File: src/rtl/io_responder_pkg.sv
// Shared register map for the I/O responder.
// Offsets within the 4-byte window plus STATUS/CTRL bit positions.
package io_responder_pkg;

   localparam logic [1:0] IO_TXDATA = 2'd0;
   localparam logic [1:0] IO_STATUS = 2'd1;
   localparam logic [1:0] IO_RXDATA = 2'd2;
   localparam logic [1:0] IO_CTRL   = 2'd3;

   localparam int ST_TX_EMPTY = 0;
   localparam int ST_TX_FULL  = 1;
   localparam int ST_RX_AVAIL = 2;
   localparam int ST_TX_OVF   = 3;
   localparam int ST_RX_UNF   = 4;
   localparam int ST_CNT_LSB  = 5;

   localparam int CTRL_FLUSH = 0;
   localparam int CTRL_CLR   = 1;

endpackage

File: src/rtl/io_fifo.sv
// Synchronous power-of-two FIFO with flush.
// Storage is not reset; only pointers and count are.
module io_fifo #(
   parameter int DEPTH = 4,
   parameter int W     = 8,
   parameter int AW    = $clog2(DEPTH),
   parameter int CW    = AW + 1
) (
   input  logic          clk,
   input  logic          rst,
   input  logic          push,
   input  logic          pop,
   input  logic          flush,
   input  logic [W-1:0]  din,
   output logic [W-1:0]  dout,
   output logic          empty,
   output logic          full,
   output logic [CW-1:0] count
);

   logic [W-1:0]  mem [DEPTH];
   logic [AW-1:0] wr_ptr;
   logic [AW-1:0] rd_ptr;
   logic          do_push;
   logic          do_pop;

   assign empty   = (count == '0);
   assign full    = (count == CW'(DEPTH));
   assign dout    = mem[rd_ptr];
   assign do_pop  = pop & ~empty;
   assign do_push = push & (~full | do_pop);

   // Storage write; a full FIFO accepts only alongside a pop.
   always_ff @(posedge clk) begin
      if (do_push && !flush)
         mem[wr_ptr] <= din;
   end

   // Pointer and occupancy tracking; flush overrides everything.
   always_ff @(posedge clk or posedge rst) begin
      if (rst) begin
         wr_ptr <= '0;
         rd_ptr <= '0;
         count  <= '0;
      end else if (flush) begin
         wr_ptr <= '0;
         rd_ptr <= '0;
         count  <= '0;
      end else begin
         if (do_push) wr_ptr <= wr_ptr + 1'b1;
         if (do_pop)  rd_ptr <= rd_ptr + 1'b1;
         unique case ({do_push, do_pop})
            2'b10:   count <= count + 1'b1;
            2'b01:   count <= count - 1'b1;
            default: count <= count;
         endcase
      end
   end

endmodule

File: src/rtl/io_responder.sv
// Memory-mapped I/O responder: TX FIFO, RX holding register,
// sticky error flags and a RAM-matched one-cycle read return.
module io_responder
   import io_responder_pkg::*;
#(
   parameter logic [7:0] BASE_ADDR = 8'hF0,
   parameter int         TX_DEPTH  = 4
) (
   input  logic       clk,
   input  logic       rst,
   input  logic [7:0] addr,
   input  logic [7:0] wdata,
   input  logic       rden,
   input  logic       wren,
   output logic [7:0] rdata,
   output logic       rhit,
   output logic [7:0] tx_data,
   output logic       tx_valid,
   input  logic       tx_ready,
   input  logic [7:0] rx_data,
   input  logic       rx_valid,
   output logic       rx_ready
);

   localparam int CW = $clog2(TX_DEPTH) + 1;

   logic          hit;
   logic [1:0]    off;
   logic          wr;
   logic          rd;
   logic          push;
   logic          pop;
   logic          flush;
   logic          clr;
   logic          empty;
   logic          full;
   logic [CW-1:0] count;
   logic [7:0]    cnt8;
   logic [2:0]    cnt_sat;
   logic [7:0]    status;
   logic [7:0]    rd_mux;
   logic [7:0]    rx_hold;
   logic          rx_avail;
   logic          tx_ovf;
   logic          rx_unf;

   assign hit   = (addr[7:2] == BASE_ADDR[7:2]);
   assign off   = addr[1:0];
   assign wr    = wren & hit;
   assign rd    = rden & ~wren & hit;
   assign push  = wr & (off == IO_TXDATA);
   assign pop   = tx_valid & tx_ready;
   assign flush = wr & (off == IO_CTRL) & wdata[CTRL_FLUSH];
   assign clr   = wr & (off == IO_CTRL) & wdata[CTRL_CLR];

   assign tx_valid = ~empty;
   assign rx_ready = ~rx_avail;

   io_fifo #(.DEPTH(TX_DEPTH), .W(8)) u_tx_fifo (
      .clk   (clk),
      .rst   (rst),
      .push  (push),
      .pop   (pop),
      .flush (flush),
      .din   (wdata),
      .dout  (tx_data),
      .empty (empty),
      .full  (full),
      .count (count)
   );

   assign cnt8    = 8'(count);
   assign cnt_sat = (cnt8 > 8'd7) ? 3'd7 : cnt8[2:0];

   // STATUS image assembled from live state.
   always_comb begin
      status                 = '0;
      status[ST_TX_EMPTY]    = empty;
      status[ST_TX_FULL]     = full;
      status[ST_RX_AVAIL]    = rx_avail;
      status[ST_TX_OVF]      = tx_ovf;
      status[ST_RX_UNF]      = rx_unf;
      status[ST_CNT_LSB+:3]  = cnt_sat;
   end

   // Read data select by offset; write-only/control reads return zero.
   always_comb begin
      rd_mux = '0;
      unique case (off)
         IO_STATUS: rd_mux = status;
         IO_RXDATA: rd_mux = rx_avail ? rx_hold : 8'h00;
         default:   rd_mux = 8'h00;
      endcase
   end

   // Read return: one-cycle pulse after an accepted read.
   always_ff @(posedge clk or posedge rst) begin
      if (rst) begin
         rdata <= '0;
         rhit  <= 1'b0;
      end else begin
         rhit  <= rd;
         rdata <= rd ? rd_mux : 8'h00;
      end
   end

   // RX holding register; CPU pop and producer load are exclusive.
   always_ff @(posedge clk or posedge rst) begin
      if (rst) begin
         rx_avail <= 1'b0;
         rx_hold  <= '0;
      end else if (rd && off == IO_RXDATA && rx_avail) begin
         rx_avail <= 1'b0;
      end else if (rx_valid && !rx_avail) begin
         rx_avail <= 1'b1;
         rx_hold  <= rx_data;
      end
   end

   // Sticky error flags, cleared through CTRL.
   always_ff @(posedge clk or posedge rst) begin
      if (rst) begin
         tx_ovf <= 1'b0;
         rx_unf <= 1'b0;
      end else begin
         if (clr) begin
            tx_ovf <= 1'b0;
            rx_unf <= 1'b0;
         end
         if (push && full && !pop)
            tx_ovf <= 1'b1;
         if (rd && off == IO_RXDATA && !rx_avail)
            rx_unf <= 1'b1;
      end
   end

endmodule

File: config.mk
export PLATFORM = ihp-sg13g2
export DESIGN_NAME = io_responder
export DESIGN_NICKNAME = d
export VERILOG_FILES = /design/src/rtl/io_responder_pkg.sv /design/src/rtl/io_fifo.sv /design/src/rtl/io_responder.sv
export SDC_FILE = /design/constraint.sdc
export NUM_CORES = 1
export LEC_CHECK = 0
export BUFFER_PORTS_ARGS = -buffer_cell sg13g2_buf_1
export CORE_MARGIN = 30
export CORE_UTILIZATION = 51
export CTS_BUF_LIST = sg13g2_buf_8
export CTS_CLUSTER_SIZE = 8
export DETAILED_ROUTE_END_ITERATION = 6
export HOLD_SLACK_MARGIN = 0.15
export PLACE_DENSITY = 0.9
export SLEW_MARGIN = 15
export SYNTH_ARGS = -nofsm -noshare
export SYNTH_HDL_FRONTEND = slang
export SYNTH_SLANG_ARGS = --single-unit
File: constraint.sdc
create_clock -name clk -period 1.05 [get_ports clk]
set_input_delay 0.0525 -clock clk [delete_from_list [all_inputs] [get_ports clk]]
set_output_delay 0.0525 -clock clk [all_outputs]
set_load 0.01 [all_outputs]
==> results of run 1 <==
[flip-flops by register name, summed over array words and instances (netlist names)]
name / cells
rhit: 1
u_tx_fifo.wr_ptr: 2
rx_avail: 1
tx_ovf: 1
rx_unf: 1
u_tx_fifo.count: 3
u_tx_fifo.rd_ptr: 2
rdata: 8
u_tx_fifo.mem: 32
rx_hold: 8
[cell usage in the layout (no fill, tap or decap), types with 2 or more instances in the layout]
| cell type | instances |
|---|---|
| a21oi_1 | 2 |
| buf_8 | 22 |
| tiehi | 32 |
| buf_1 | 66 |
| xor2_1 | 4 |
| dfrbpq_1 | 55 |
| and4_1 | 3 |
| mux4_1 | 8 |
| nand2_1 | 17 |
| nand3_1 | 7 |
| nor2_2 | 3 |
| nor3_2 | 2 |
| o21ai_1 | 19 |
| dfrbpq_2 | 4 |
| buf_2 | 3 |
| dlygate4sd3_1 | 22 |
| mux2_1 | 35 |
| nand4_1 | 4 |
| nor2_1 | 7 |
| and2_1 | 2 |
| inv_1 | 21 |
[cells in the mapped netlist]
cell type / n
mux2_1: 35
buf_4: 1
tiehi: 1
nand3_1: 7
dfrbpq_1: 59
nand4_1: 4
mux4_1: 8
nor3_2: 2
nor2_1: 8
o21ai_1: 19
or3_2: 1
nand2b_1: 1
nor2_2: 2
a21o_1: 1
and3_1: 1
nor3_1: 1
or4_1: 1
buf_1: 6
and2_1: 2
xnor2_1: 1
and4_2: 1
or2_1: 1
nand2_2: 1
nor2b_1: 1
and4_1: 3
or3_1: 1
inv_1: 16
xor2_1: 4
a21oi_1: 2
nand2_1: 17
[path summary, 6_finish.rpt]
check / from / to / slack (ns) / depth (start not counted)
setup / recovery: u_tx_fifo.count[1] / u_tx_fifo.count[0] / 0.01 / 6
hold reg to reg: tx_ovf / tx_ovf / 0.29 / 2
max in group asynchronous: rst / rx_hold[1] / 0.56 / 3
setup reg to reg: u_tx_fifo.count[1] / u_tx_fifo.count[0] / 0.01 / 6
min in group asynchronous: rst / rdata[6] / 0.19 / 2
hold / removal: addr[0] / rx_unf / 0.17 / 5
[power by group]
| group | total (mW) | internal [mW] | switching (mW) |
|---|---|---|---|
| Combinational | 0.826 | 0.536 | 0.290 |
| Clock | 1.83 | 1.19 | 0.643 |
| Sequential | 3.31 | 3.20 | 0.105 |
[what timing repair did]
| action | CTS | global route |
|---|---|---|
| setup buffers | 1 | 0 |
| endpoints found under the hold margin | 45 | 0 |
| resized for setup | 2 | 5 |
| pin swaps | 1 | 4 |
| hold buffers | 22 | 0 |
| setup endpoints to repair | 7 | 28 |
[cells by family after synthesis]
kind of cell / after synthesis / share of synthesized area, %
xor+xnor: 5 / 1.518
simple gates: 55 / 10.93
compound gates: 22 / 4.250
mux: 43 / 19.66
other cells: 1 / 0.1518
buf+inv: 23 / 3.036
flops: 59 / 60.46
[tightest hold or removal path, delay by kind of cell]
kind                   cells  cell delay, ns
AND/OR/NAND/NOR            1            0.05
AO/OA/AOI/OAI              1            0.05
buffers and inverters      3            0.21
[layer usage]
metal | routed length, um | share of wire (%) | vias to the layer above | global-route usage [%]
Metal3 | 4005 | 39 | 52 | 8.602
Metal2 | 5711 | 56 | 984 | 15.38
Metal1 | - | - | 1046 | -
Metal4 | 427 | 4.2 | 0 | 0.4287
Metal5 | 0 | 0 | - | 0
[layout make-up]
cell class / count / area share (%)
Timing Repair Buffer: 97 / 15.63
Sequential cell: 59 / 45.38
Inverter: 16 / 1.364
Clock buffer: 17 / 6.280
Tie cell: 32 / 3.637
Multi-Input combinational cell: 125 / 27.28
Clock inverter: 5 / 0.4263
==> metrics.log, run 1 <==
[metrics] CTS Sinks: 59
[metrics] number of global-route vias before repair: 2,204
[metrics] sequential cell area: 0.002898 mm2
[metrics] Die Footprint: 0.02459 mm2
[metrics] sequential area share after synthesis: 60.46%
[metrics] initial DRC count: 127
[metrics] pin count of the biggest net entering global routing: 17
[metrics] wirelength, routed: 10,140 um
[metrics] synthesis warning total: 1
[metrics] peak fanout along the critical path: 6
[metrics] total of buffers placed on input and output ports: 48
[metrics] antenna viol nets, final: 0
[metrics] std cell rows: 25
[metrics] achievable frequency: 963.9 MHz
[metrics] mean area per synthesized cell: 22.99 um2
[metrics] RSZ-0062 raised after global routing: true
[metrics] stage delay of the slowest cell on the critical path: 0.19 ns
[metrics] count of fill cells added during filler insertion: 353
[metrics] placed instance count: 306
[metrics] slew margin rel.: 90.84%
[metrics] deepest clock path buffer count: 2
[metrics] DRC violations left: 0
[metrics] Core Util, Final: 70.03%
[metrics] die width: 156.8 um
[metrics] synthesized instance count: 208
[metrics] number of vias in the routed layout: 2,082
[metrics] Core Region: 0.009117 mm2
[metrics] wire length of the first global-routing pass: 15,610 um
[metrics] root buffer selected by CTS: buf_8
[metrics] Tot GR Track Use: 5.895%
[metrics] Worst Setup Slack, final: 0.01254 ns
[metrics] buffer and inverter count on the worst path: 1
[metrics] die height: 156.8 um
[metrics] Non-Filler Instances: 351
[metrics] fin crit period: 1.037 ns
[metrics] number of failing hold endpoints at the final stage: 0
[metrics] kind of critical path: reg -> reg
[metrics] final estimated routing congestion in global placement: 0.5287
[metrics] classification of the worst-slack hold path: in -> reg
[metrics] post-synthesis sequential element count: 59
[metrics] NumNets Final: 378
[metrics] overall power consumption: 5.965 mW
[metrics] TritonCTS buffer count: 17
[metrics] share of layout cells above drive strength 1: 10.83%
[metrics] count of pins on the block boundary: 49
[metrics] transition time of the tightest slew-check pin: 0.2297 ns
[metrics] violated checks: max-fanout violations
[metrics] WL per Instance: 28.90 um
[metrics] clock skew after layout: 0.006385 ns
[metrics] reported leakage power: 227.5 nW
[metrics] area share of the leading cell type in the synthesized netlist: 60.46%
[metrics] area of all placed cells without fillers: 0.006385 mm2
[metrics] maximum capacitance violations: 0
[metrics] area grow syn2layout: 33.55%
[metrics] count of pins over their slew limit: 0
[metrics] TritonCTS clock tree: built
[metrics] Remaining Overflow, GRT: 0
[metrics] critical path capture point type: flop
[metrics] power density over the cells: 934.2 mW/mm2
[metrics] category of cells accounting for the largest share of critical-path delay: simple AND/OR/NAND/NOR gates
[metrics] Well Taps: 0
[metrics] placed wire-length estimate after detailed placement: 7139 um
[metrics] biggest area contributors in the synthesized netlist: dfrbpq_1 60%, mux2_1 13%, mux4_1 6.4%
[metrics] Inserted Diodes: 0
[metrics] drt via density: 5.932
[metrics] antenna violations before repair: 0
[metrics] required time of the worst setup path: 1.14 ns
[metrics] Setup Total Neg Slack: 0 ns
[metrics] outcome: finished with violations
[metrics] area leader, netlist: dfrbpq_1
[metrics] endpoint arrival time on the critical path: 1.13 ns
[metrics] setup-violating endpoint count in the final report: 0
[metrics] CTS H-tree lvls: 4
[metrics] pins over their fanout limit: 1
[metrics] slowest cell on the critical path: dfrbpq_1
[metrics] maximum vdd ir drop: 8.024 mV
[metrics] worst-case hold slack: 0.1744 ns
[metrics] Cell Area, Synth: 0.004781 mm2
[metrics] Initial Utilization: 52.44%
[metrics] footprint of the multi-input gates: 0.001742 mm2
[metrics] post-place instance area: 0.005570 mm2
[metrics] post-route fraction of the period consumed by the critical path: 98.81%
[metrics] TritonRoute pass-1 iters: 4
[metrics] post-place setup slack: -0.07886 ns
[metrics] number of distinct standard cells referenced by the synthesized netlist: 30
[metrics] insertion delay of the later-clocked pin in the worst-skew pair: 0.22 ns
[metrics] cells traversed along the worst timing path: buf_1, or3_1, nand2_1, mux2_1, xor2_1, nor2_1
[metrics] clock input transition at the sequential cells of the worst setup and hold paths: 0.03 ns
[metrics] launching element type of the critical path: flop
No activity file was read; power rests on OpenSTA's default activity.
==> run 2: changes to the inputs <==
--- a/config.mk
+++ b/config.mk
@@ -7,12 +7,12 @@
 export LEC_CHECK = 0
 export BUFFER_PORTS_ARGS = -buffer_cell sg13g2_buf_1
 export CORE_MARGIN = 30
-export CORE_UTILIZATION = 51
+export CORE_UTILIZATION = 57
 export CTS_BUF_LIST = sg13g2_buf_8
 export CTS_CLUSTER_SIZE = 8
 export DETAILED_ROUTE_END_ITERATION = 6
 export HOLD_SLACK_MARGIN = 0.15
-export PLACE_DENSITY = 0.9
+export PLACE_DENSITY = 0.94
 export SLEW_MARGIN = 15
 export SYNTH_ARGS = -nofsm -noshare
 export SYNTH_HDL_FRONTEND = slang
==> constraint.sdc (replaced) <==
create_clock -name clk -period 1 [get_ports clk]
set_input_delay 0.05 -clock clk [delete_from_list [all_inputs] [get_ports clk]]
set_output_delay 0.05 -clock clk [all_outputs]
set_load 0.01 [all_outputs]
==> metrics.log, run 2 (same netlist as run 1, synthesis figures left out) <==
[metrics] outcome: finished with violations
[metrics] violated checks: max-fanout violations
[metrics] fin crit period: 0.9945 ns (-0.04296 ns)
[metrics] RSZ-0062 raised after global routing: true
[metrics] setup-violating endpoint count in the final report: 0 (unchanged)
[metrics] Inserted Diodes: 0 (unchanged)
[metrics] Non-Filler Instances: 358 (+2.0%)
[metrics] deepest clock path buffer count: 2 (unchanged)
[metrics] DRC violations left: 0 (unchanged)
[metrics] clock input transition at the sequential cells of the worst setup and hold paths: 0.03 ns (about the same)
[metrics] count of pins over their slew limit: 0 (unchanged)
[metrics] launching element type of the critical path: flop
[metrics] std cell rows: 24 (-4.0%)
[metrics] die height: 151.6 um (-3.3%)
[metrics] CTS H-tree lvls: 4 (unchanged)
[metrics] placed instance count: 311 (+1.6%)
[metrics] slew margin rel.: 90.44% (-0.40 points)
[metrics] count of pins on the block boundary: 49 (unchanged)
[metrics] required time of the worst setup path: 1.10 ns (-0.04 ns)
[metrics] maximum vdd ir drop: 6.205 mV (-23%)
[metrics] transition time of the tightest slew-check pin: 0.2397 ns (+0.01001 ns)
[metrics] Core Region: 0.008274 mm2 (-9.3%)
[metrics] number of global-route vias before repair: 2,192 (-0.54%)
[metrics] classification of the worst-slack hold path: in -> async
[metrics] maximum capacitance violations: 0 (unchanged)
[metrics] number of vias in the routed layout: 2,202 (+5.8%)
[metrics] total of buffers placed on input and output ports: 48 (unchanged)
[metrics] post-place instance area: 0.005623 mm2 (+0.94%)
[metrics] leading cell types in the layout, fill and taps excluded: 74 x buf_1, 56 x dfrbpq_1, 35 x mux2_1
[metrics] register with the most flip-flops: u_tx_fifo.mem
[metrics] area grow syn2layout: 34.57%
[metrics] TritonRoute pass-1 iters: 4 (unchanged)
[metrics] most common cell after layout, fill and taps aside: buf_1
[metrics] reported leakage power: 175.7 nW (-23%)
[metrics] peak fanout along the critical path: 8 (+2)
[metrics] endpoint arrival time on the critical path: 1.09 ns (-0.04 ns)
[metrics] number of failing hold endpoints at the final stage: 0 (unchanged)
[metrics] final estimated routing congestion in global placement: 0.5425 (+2.6%)
[metrics] share of layout cells above drive strength 1: 11.17% (+0.35 points)
[metrics] initial DRC count: 197 (+55%)
[metrics] root buffer selected by CTS: buf_8
[metrics] wirelength, routed: 11,010 um (+8.5%)
[metrics] biggest registers after layout: u_tx_fifo.mem x32, rdata x8, rx_hold x8
[metrics] kind of critical path: reg -> reg
[metrics] wire length of the first global-routing pass: 16,190 um (+3.7%)
[metrics] antenna violations before repair: 0 (unchanged)
[metrics] overall power consumption: 6.304 mW (+5.7%)
[metrics] placed wire-length estimate after detailed placement: 6601 um (-7.5%)
[metrics] pin count of the biggest net entering global routing: 17 (unchanged)
[metrics] pins over their fanout limit: 1 (unchanged)
[metrics] antenna viol nets, final: 0 (unchanged)
[metrics] CTS Sinks: 59 (unchanged)
[metrics] TritonCTS buffer count: 17 (unchanged)
[metrics] critical path capture point type: flop
[metrics] Well Taps: 0 (unchanged)
[metrics] worst-case hold slack: 0.1773 ns (+0.002887 ns)
[metrics] power density over the cells: 979.8 mW/mm2 (+4.9%)
[metrics] WL per Instance: 30.75 um (+6.4%)
[metrics] Tot GR Track Use: 6.379% (+0.48 points)
[metrics] insertion delay of the later-clocked pin in the worst-skew pair: 0.22 ns (about the same)
[metrics] Die Footprint: 0.02298 mm2 (-6.6%)
[metrics] area of all placed cells without fillers: 0.006434 mm2 (+0.77%)
[metrics] drt via density: 6.151 (+3.7%)
[metrics] TritonCTS clock tree: built
[metrics] die width: 151.6 um (-3.3%)
[metrics] NumNets Final: 385 (+1.9%)
[metrics] count of fill cells added during filler insertion: 266 (-25%)
[metrics] flip-flop count of the largest register after layout: 32 (unchanged)
[metrics] Initial Utilization: 57.79% (+5.3 points)
[metrics] Remaining Overflow, GRT: 0 (unchanged)
[metrics] post-route fraction of the period consumed by the critical path: 99.45% (+0.64 points)
[metrics] achievable frequency: 1006 MHz (+4.3%)
[metrics] clock skew after layout: 0.002268 ns (-0.004118 ns)
[run 2: changes by cell type in the layout (fill, tap and decap cells not counted)]
cell	before	now
nand2_2	1	2
and2_1	2	1
buf_2	3	2
dfrbpq_2	4	3
nand2_1	17	16
dlygate4sd3_1	22	20
dfrbpq_1	55	56
buf_1	66	74
and2_2	0	1
buf_4	1	3
[run 2: path summary, 6_finish.rpt]
kind / endpoint / from / depth (start not counted) / slack (ns)
setup reg to reg: u_tx_fifo.mem[0][3] / u_tx_fifo.count[1] / 7 / 0.005
min in group clk: u_tx_fifo.rd_ptr[0] / tx_ready / 5 / 0.23
hold / removal: rx_unf / rst / 2 / 0.18
hold reg to reg: rdata[3] / tx_ovf / 2 / 0.30
max in group asynchronous: u_tx_fifo.wr_ptr[0] / rst / 3 / 0.51
setup / recovery: u_tx_fifo.mem[0][3] / u_tx_fifo.count[1] / 7 / 0.005
[run 2: layout make-up]
| type | count | area, um2 | share of cell area [%] |
|---|---|---|---|
| Multi-Input combinational cell | 125 | 1747 | 27.16 |
| Inverter | 16 | 87.09 | 1.354 |
| Tie cell | 32 | 232.2 | 3.610 |
| Sequential cell | 59 | 2896 | 45.01 |
| Clock buffer | 17 | 401.0 | 6.232 |
| Clock inverter | 5 | 27.22 | 0.4230 |
| Timing Repair Buffer | 104 | 1043 | 16.22 |
[run 2: metrics by stage]
stage / TNS, ns / worst slack (ns) / util, %
after detailed placement: -2.970 / -0.1220 / 67.96
after floorplan: -2.203 / -0.08315 / -
after global placement: -1.754 / -0.08776 / 67.96
final: 0 / 0.005495 / 77.76
after CTS: 0 / 0.01080 / 77.21
after global routing: -0.7600 / -0.04103 / 77.76
[run 2: critical path: stages (launching register included)]
cell	delay, ns
dfrbpq_2	0.19
nor2_2	0.04
nand3_1	0.06
buf_1	0.10
nand2_2	0.09
nor3_2	0.11
buf_8	0.12
mux2_1	0.17
[run 2: power by group]
part | internal [mW] | switching [mW] | total, mW
registers | 3.36 | 0.0725 | 3.43
logic | 0.585 | 0.349 | 0.934
clock network | 1.25 | 0.692 | 1.94
total | 5.19 | 1.11 | 6.30
[run 2: what timing repair did]
| item | CTS | global route |
|---|---|---|
| setup buffers | 1 | 6 |
| pin swaps | 1 | 8 |
| setup endpoints to repair | 1 | 47 |
| resized for setup | 2 | 6 |
| endpoints found under the hold margin | 43 | 0 |
| hold buffers | 20 | 0 |
[run 2: metal layers]
metal / vias up / routed length, um / global-route usage (%) / share of wire [%]
Metal2: 992 / 5618 / 17.33 / 51
Metal1: 1053 / - / - / -
Metal3: 155 / 4214 / 8.816 / 38
Metal4: 2 / 1155 / 0.4259 / 10
Metal5: - / 20 / 0 / 0.18
==> run 3: changes to the inputs <==
--- a/config.mk
+++ b/config.mk
@@ -6,11 +6,14 @@
 export NUM_CORES = 1
 export LEC_CHECK = 0
 export BUFFER_PORTS_ARGS = -buffer_cell sg13g2_buf_1
+export CELL_PAD_IN_SITES_DETAIL_PLACEMENT = 1
+export CELL_PAD_IN_SITES_GLOBAL_PLACEMENT = 2
 export CORE_MARGIN = 30
-export CORE_UTILIZATION = 57
+export CORE_UTILIZATION = 41
 export CTS_BUF_LIST = sg13g2_buf_8
 export CTS_CLUSTER_SIZE = 8
 export DETAILED_ROUTE_END_ITERATION = 6
+export GPL_TIMING_DRIVEN = 0
 export HOLD_SLACK_MARGIN = 0.15
 export PLACE_DENSITY = 0.94
 export SLEW_MARGIN = 15
==> metrics.log, run 3 (same netlist as run 1, synthesis figures left out) <==
[metrics] slowest cell on the critical path: and4_2
[metrics] TritonCTS clock tree: built
[metrics] placed wire-length estimate after detailed placement: 6846 um (+3.7%)
[metrics] CTS H-tree lvls: 4 (unchanged)
[metrics] drt via density: 5.754 (-6.5%)
[metrics] post-place instance area: 0.005416 mm2 (-3.7%)
[metrics] required time of the worst setup path: 1.10 ns (about the same)
[metrics] clock input transition at the sequential cells of the worst setup and hold paths: 0.03 ns (about the same)
[metrics] TritonCTS buffer count: 17 (unchanged)
[metrics] Core Util, Final: 58.00% (-20 points)
[metrics] achievable frequency: 934.5 MHz (-7.1%)
[metrics] TritonRoute pass-1 iters: 4 (unchanged)
[metrics] register with the most flip-flops: u_tx_fifo.mem
[metrics] classification of the worst-slack hold path: in -> reg
[metrics] Cell Int Power: 5.255 mW (+1.2%)
[metrics] share of total power in combinational logic: 16.1% (+1.3 points)
[metrics] antenna violations before repair: 0 (unchanged)
[metrics] Die Footprint: 0.02822 mm2 (+23%)
[metrics] Worst Setup Slack, final: -0.07004 ns (-0.07553 ns)
[metrics] area of all placed cells without fillers: 0.006601 mm2 (+2.6%)
[metrics] share of layout cells above drive strength 1: 13.78% (+2.6 points)
[metrics] leading cell types in the layout, fill and taps excluded: 73 x buf_1, 54 x dfrbpq_1, 35 x mux2_1
[metrics] Initial Utilization: 42.01% (-16 points)
[metrics] die width: 168.0 um (+11%)
[metrics] kind of critical path: in -> reg
[metrics] Inserted Diodes: 0 (unchanged)
[metrics] insertion delay of the later-clocked pin in the worst-skew pair: 0.23 ns (about the same)
[metrics] number of vias in the routed layout: 2,129 (-3.3%)
[metrics] dominant cell type by count on the critical path: buf_2
[metrics] Sw Share: 17.47% (-0.19 points)
[metrics] maximum vdd ir drop: 11.34 mV (+83%)
[metrics] antenna viol nets, final: 0 (unchanged)
[metrics] transition time of the tightest slew-check pin: 0.2463 ns (+0.006581 ns)
[metrics] die height: 168.0 um (+11%)
[metrics] launching element type of the critical path: primary input
[metrics] root buffer selected by CTS: buf_8
[metrics] final estimated routing congestion in global placement: 0.5159 (-4.9%)
[metrics] std cell rows: 28 (+17%)
[metrics] Core Region: 0.01138 mm2 (+38%)
[metrics] peak fanout along the critical path: 4 (-4)
[metrics] slew margin rel.: 90.18% (-0.26 points)
[metrics] fin crit period: 1.070 ns (+0.07553 ns)
[metrics] post-route fraction of the period consumed by the critical path: 107.0% (+7.6 points)
[metrics] DRC violations left: 0 (unchanged)
[metrics] total of buffers placed on input and output ports: 48 (unchanged)
[metrics] maximum capacitance violations: 0 (unchanged)
[metrics] number of global-route vias before repair: 2,319 (+5.8%)
[metrics] number of failing hold endpoints at the final stage: 0 (unchanged)
[metrics] initial DRC count: 105 (-47%)
[metrics] WL per Instance: 30.97 um (+0.73%)
[metrics] pin count of the biggest net entering global routing: 17 (unchanged)
[metrics] Setup Total Neg Slack: -0.7213 ns (-0.7213 ns)
[metrics] RSZ-0062 raised after global routing: true
[metrics] violated checks: max-fanout violations, negative setup slack
[metrics] overall power consumption: 6.368 mW (+1.0%)
[metrics] area grow syn2layout: 38.06%
[metrics] Sw Pwr: 1.113 mW (about the same)
[metrics] CTS Sinks: 59 (unchanged)
[metrics] endpoint arrival time on the critical path: 1.17 ns (+0.08 ns)
[metrics] wirelength, routed: 11,460 um (+4.1%)
[metrics] cells traversed along the worst timing path: buf_1, and4_1, and4_2, buf_2, nand2_2, nor3_2, buf_2, mux2_1
[metrics] biggest registers after layout: u_tx_fifo.mem x32, rdata x8, rx_hold x8
[metrics] clock skew after layout: 0.01055 ns (+0.008286 ns)
[metrics] count of pins on the block boundary: 49 (unchanged)
[metrics] clock network fraction of total power: 30.4% (-0.4 points)
[metrics] Remaining Overflow, GRT: 0 (unchanged)
[metrics] setup-violating endpoint count in the final report: 16 (+16)
[metrics] count of pins over their slew limit: 0 (unchanged)
[metrics] Well Taps: 0 (unchanged)
[metrics] most common cell after layout, fill and taps aside: buf_1
[metrics] flip-flop count of the largest register after layout: 32 (unchanged)
[metrics] pins over their fanout limit: 1 (unchanged)
[metrics] stage delay of the slowest cell on the critical path: 0.22 ns (+0.03 ns)
[metrics] Tot GR Track Use: 5.201% (-1.2 points)
[metrics] sequential cell fraction of total power: 53.6% (-0.8 points)
[metrics] outcome: finished with violations
[metrics] critical path capture point type: flop
[metrics] reported leakage power: 305.6 nW (+74%)
[metrics] NumNets Final: 397 (+3.1%)
[metrics] wire length of the first global-routing pass: 16,190 um (about the same)
[metrics] deepest clock path buffer count: 2 (unchanged)
[metrics] power density over the cells: 964.8 mW/mm2 (-1.5%)
==> run 3: changes by cell type in the layout (fill, tap and decap cells not counted), moves of 2 or more <==
cell | previous run | this run
buf_2 | 2 | 12
buf_4 | 3 | 1
dfrbpq_2 | 3 | 5
dlygate4sd3_1 | 20 | 25
dfrbpq_1 | 56 | 54
==> run 3: path summary, 6_finish.rpt <==
kind                       cells past startpoint  slack [ns]                   to          startpoint
max reg2reg                                    7       -0.05  u_tx_fifo.mem[2][2]  u_tx_fifo.count[0]
max in group asynchronous                      4        0.37             rdata[0]                 rst
min in group asynchronous                      3        0.22           rx_hold[3]                 rst
min                                            4        0.15           rx_hold[6]            rx_valid
max                                            8       -0.07  u_tx_fifo.mem[2][2]             addr[7]
min reg2reg                                    2        0.31           rx_hold[7]          rx_hold[7]
==> run 3: area by class of cell <==
class	instances	area, um2
plain buffers	6	59.88
clock buffers	17	401.0
clock inverters	5	27.22
fillers	709	4779
inverters	16	87.09
multi-input cells	125	1753
flip-flops and latches	59	2899
tie cells	32	232.2
repair buffers	110	1141
==> run 3: timing repair <==
action,in CTS,in global routing
hold buffers,24,1
pin swaps,6,7
endpoints found under the setup margin,46,57
setup buffers,16,13
endpoints found under the hold margin,46,1
gates resized for setup,15,8
==> run 3: stage by stage <==
step	hold WS [ns]	std cells	worst slack (ns)
finish	0.1548	370	-0.07004
global route	0.1518	370	-0.1424
CTS	0.03647	356	0.0004864
detailed placement	0.2140	295	-0.4161
global placement	0.2078	287	-0.3880
floorplan	0.1456	239	-0.08315
==> run 3: per-layer routing <==
| layer | global-route usage, % | share of wire, % | vias up | routed length (um) |
|---|---|---|---|---|
| Metal2 | 13.87 | 59 | 1007 | 6724 |
| Metal1 | - | - | 1076 | - |
| Metal4 | 0 | 2.2 | 3 | 251 |
| Metal5 | 0 | 0.32 | - | 37 |
| Metal3 | 7.634 | 39 | 43 | 4446 |
==> run 3: power by group through the flow <==
| stage | Clock [mW] | Sequential [mW] | Combinational, mW |
|---|---|---|---|
| 2_1_floorplan | 0 | 3.41 | 0.638 |
| 3_3_place_gp | 0 | 3.43 | 0.772 |
| 3_5_place_dp | 0 | 3.43 | 0.808 |
| 4_1_cts | 1.94 | 3.42 | 0.944 |
| 5_1_grt | 2.04 | 3.42 | 1.09 |
| 6_report | 1.93 | 3.41 | 1.02 |
==> run 3: critical path, delay by kind of cell <==
kind,cells,cell delay [ns]
muxes,1,0.17
and+or+nand+nor,4,0.65
buffers and inverters,3,0.31
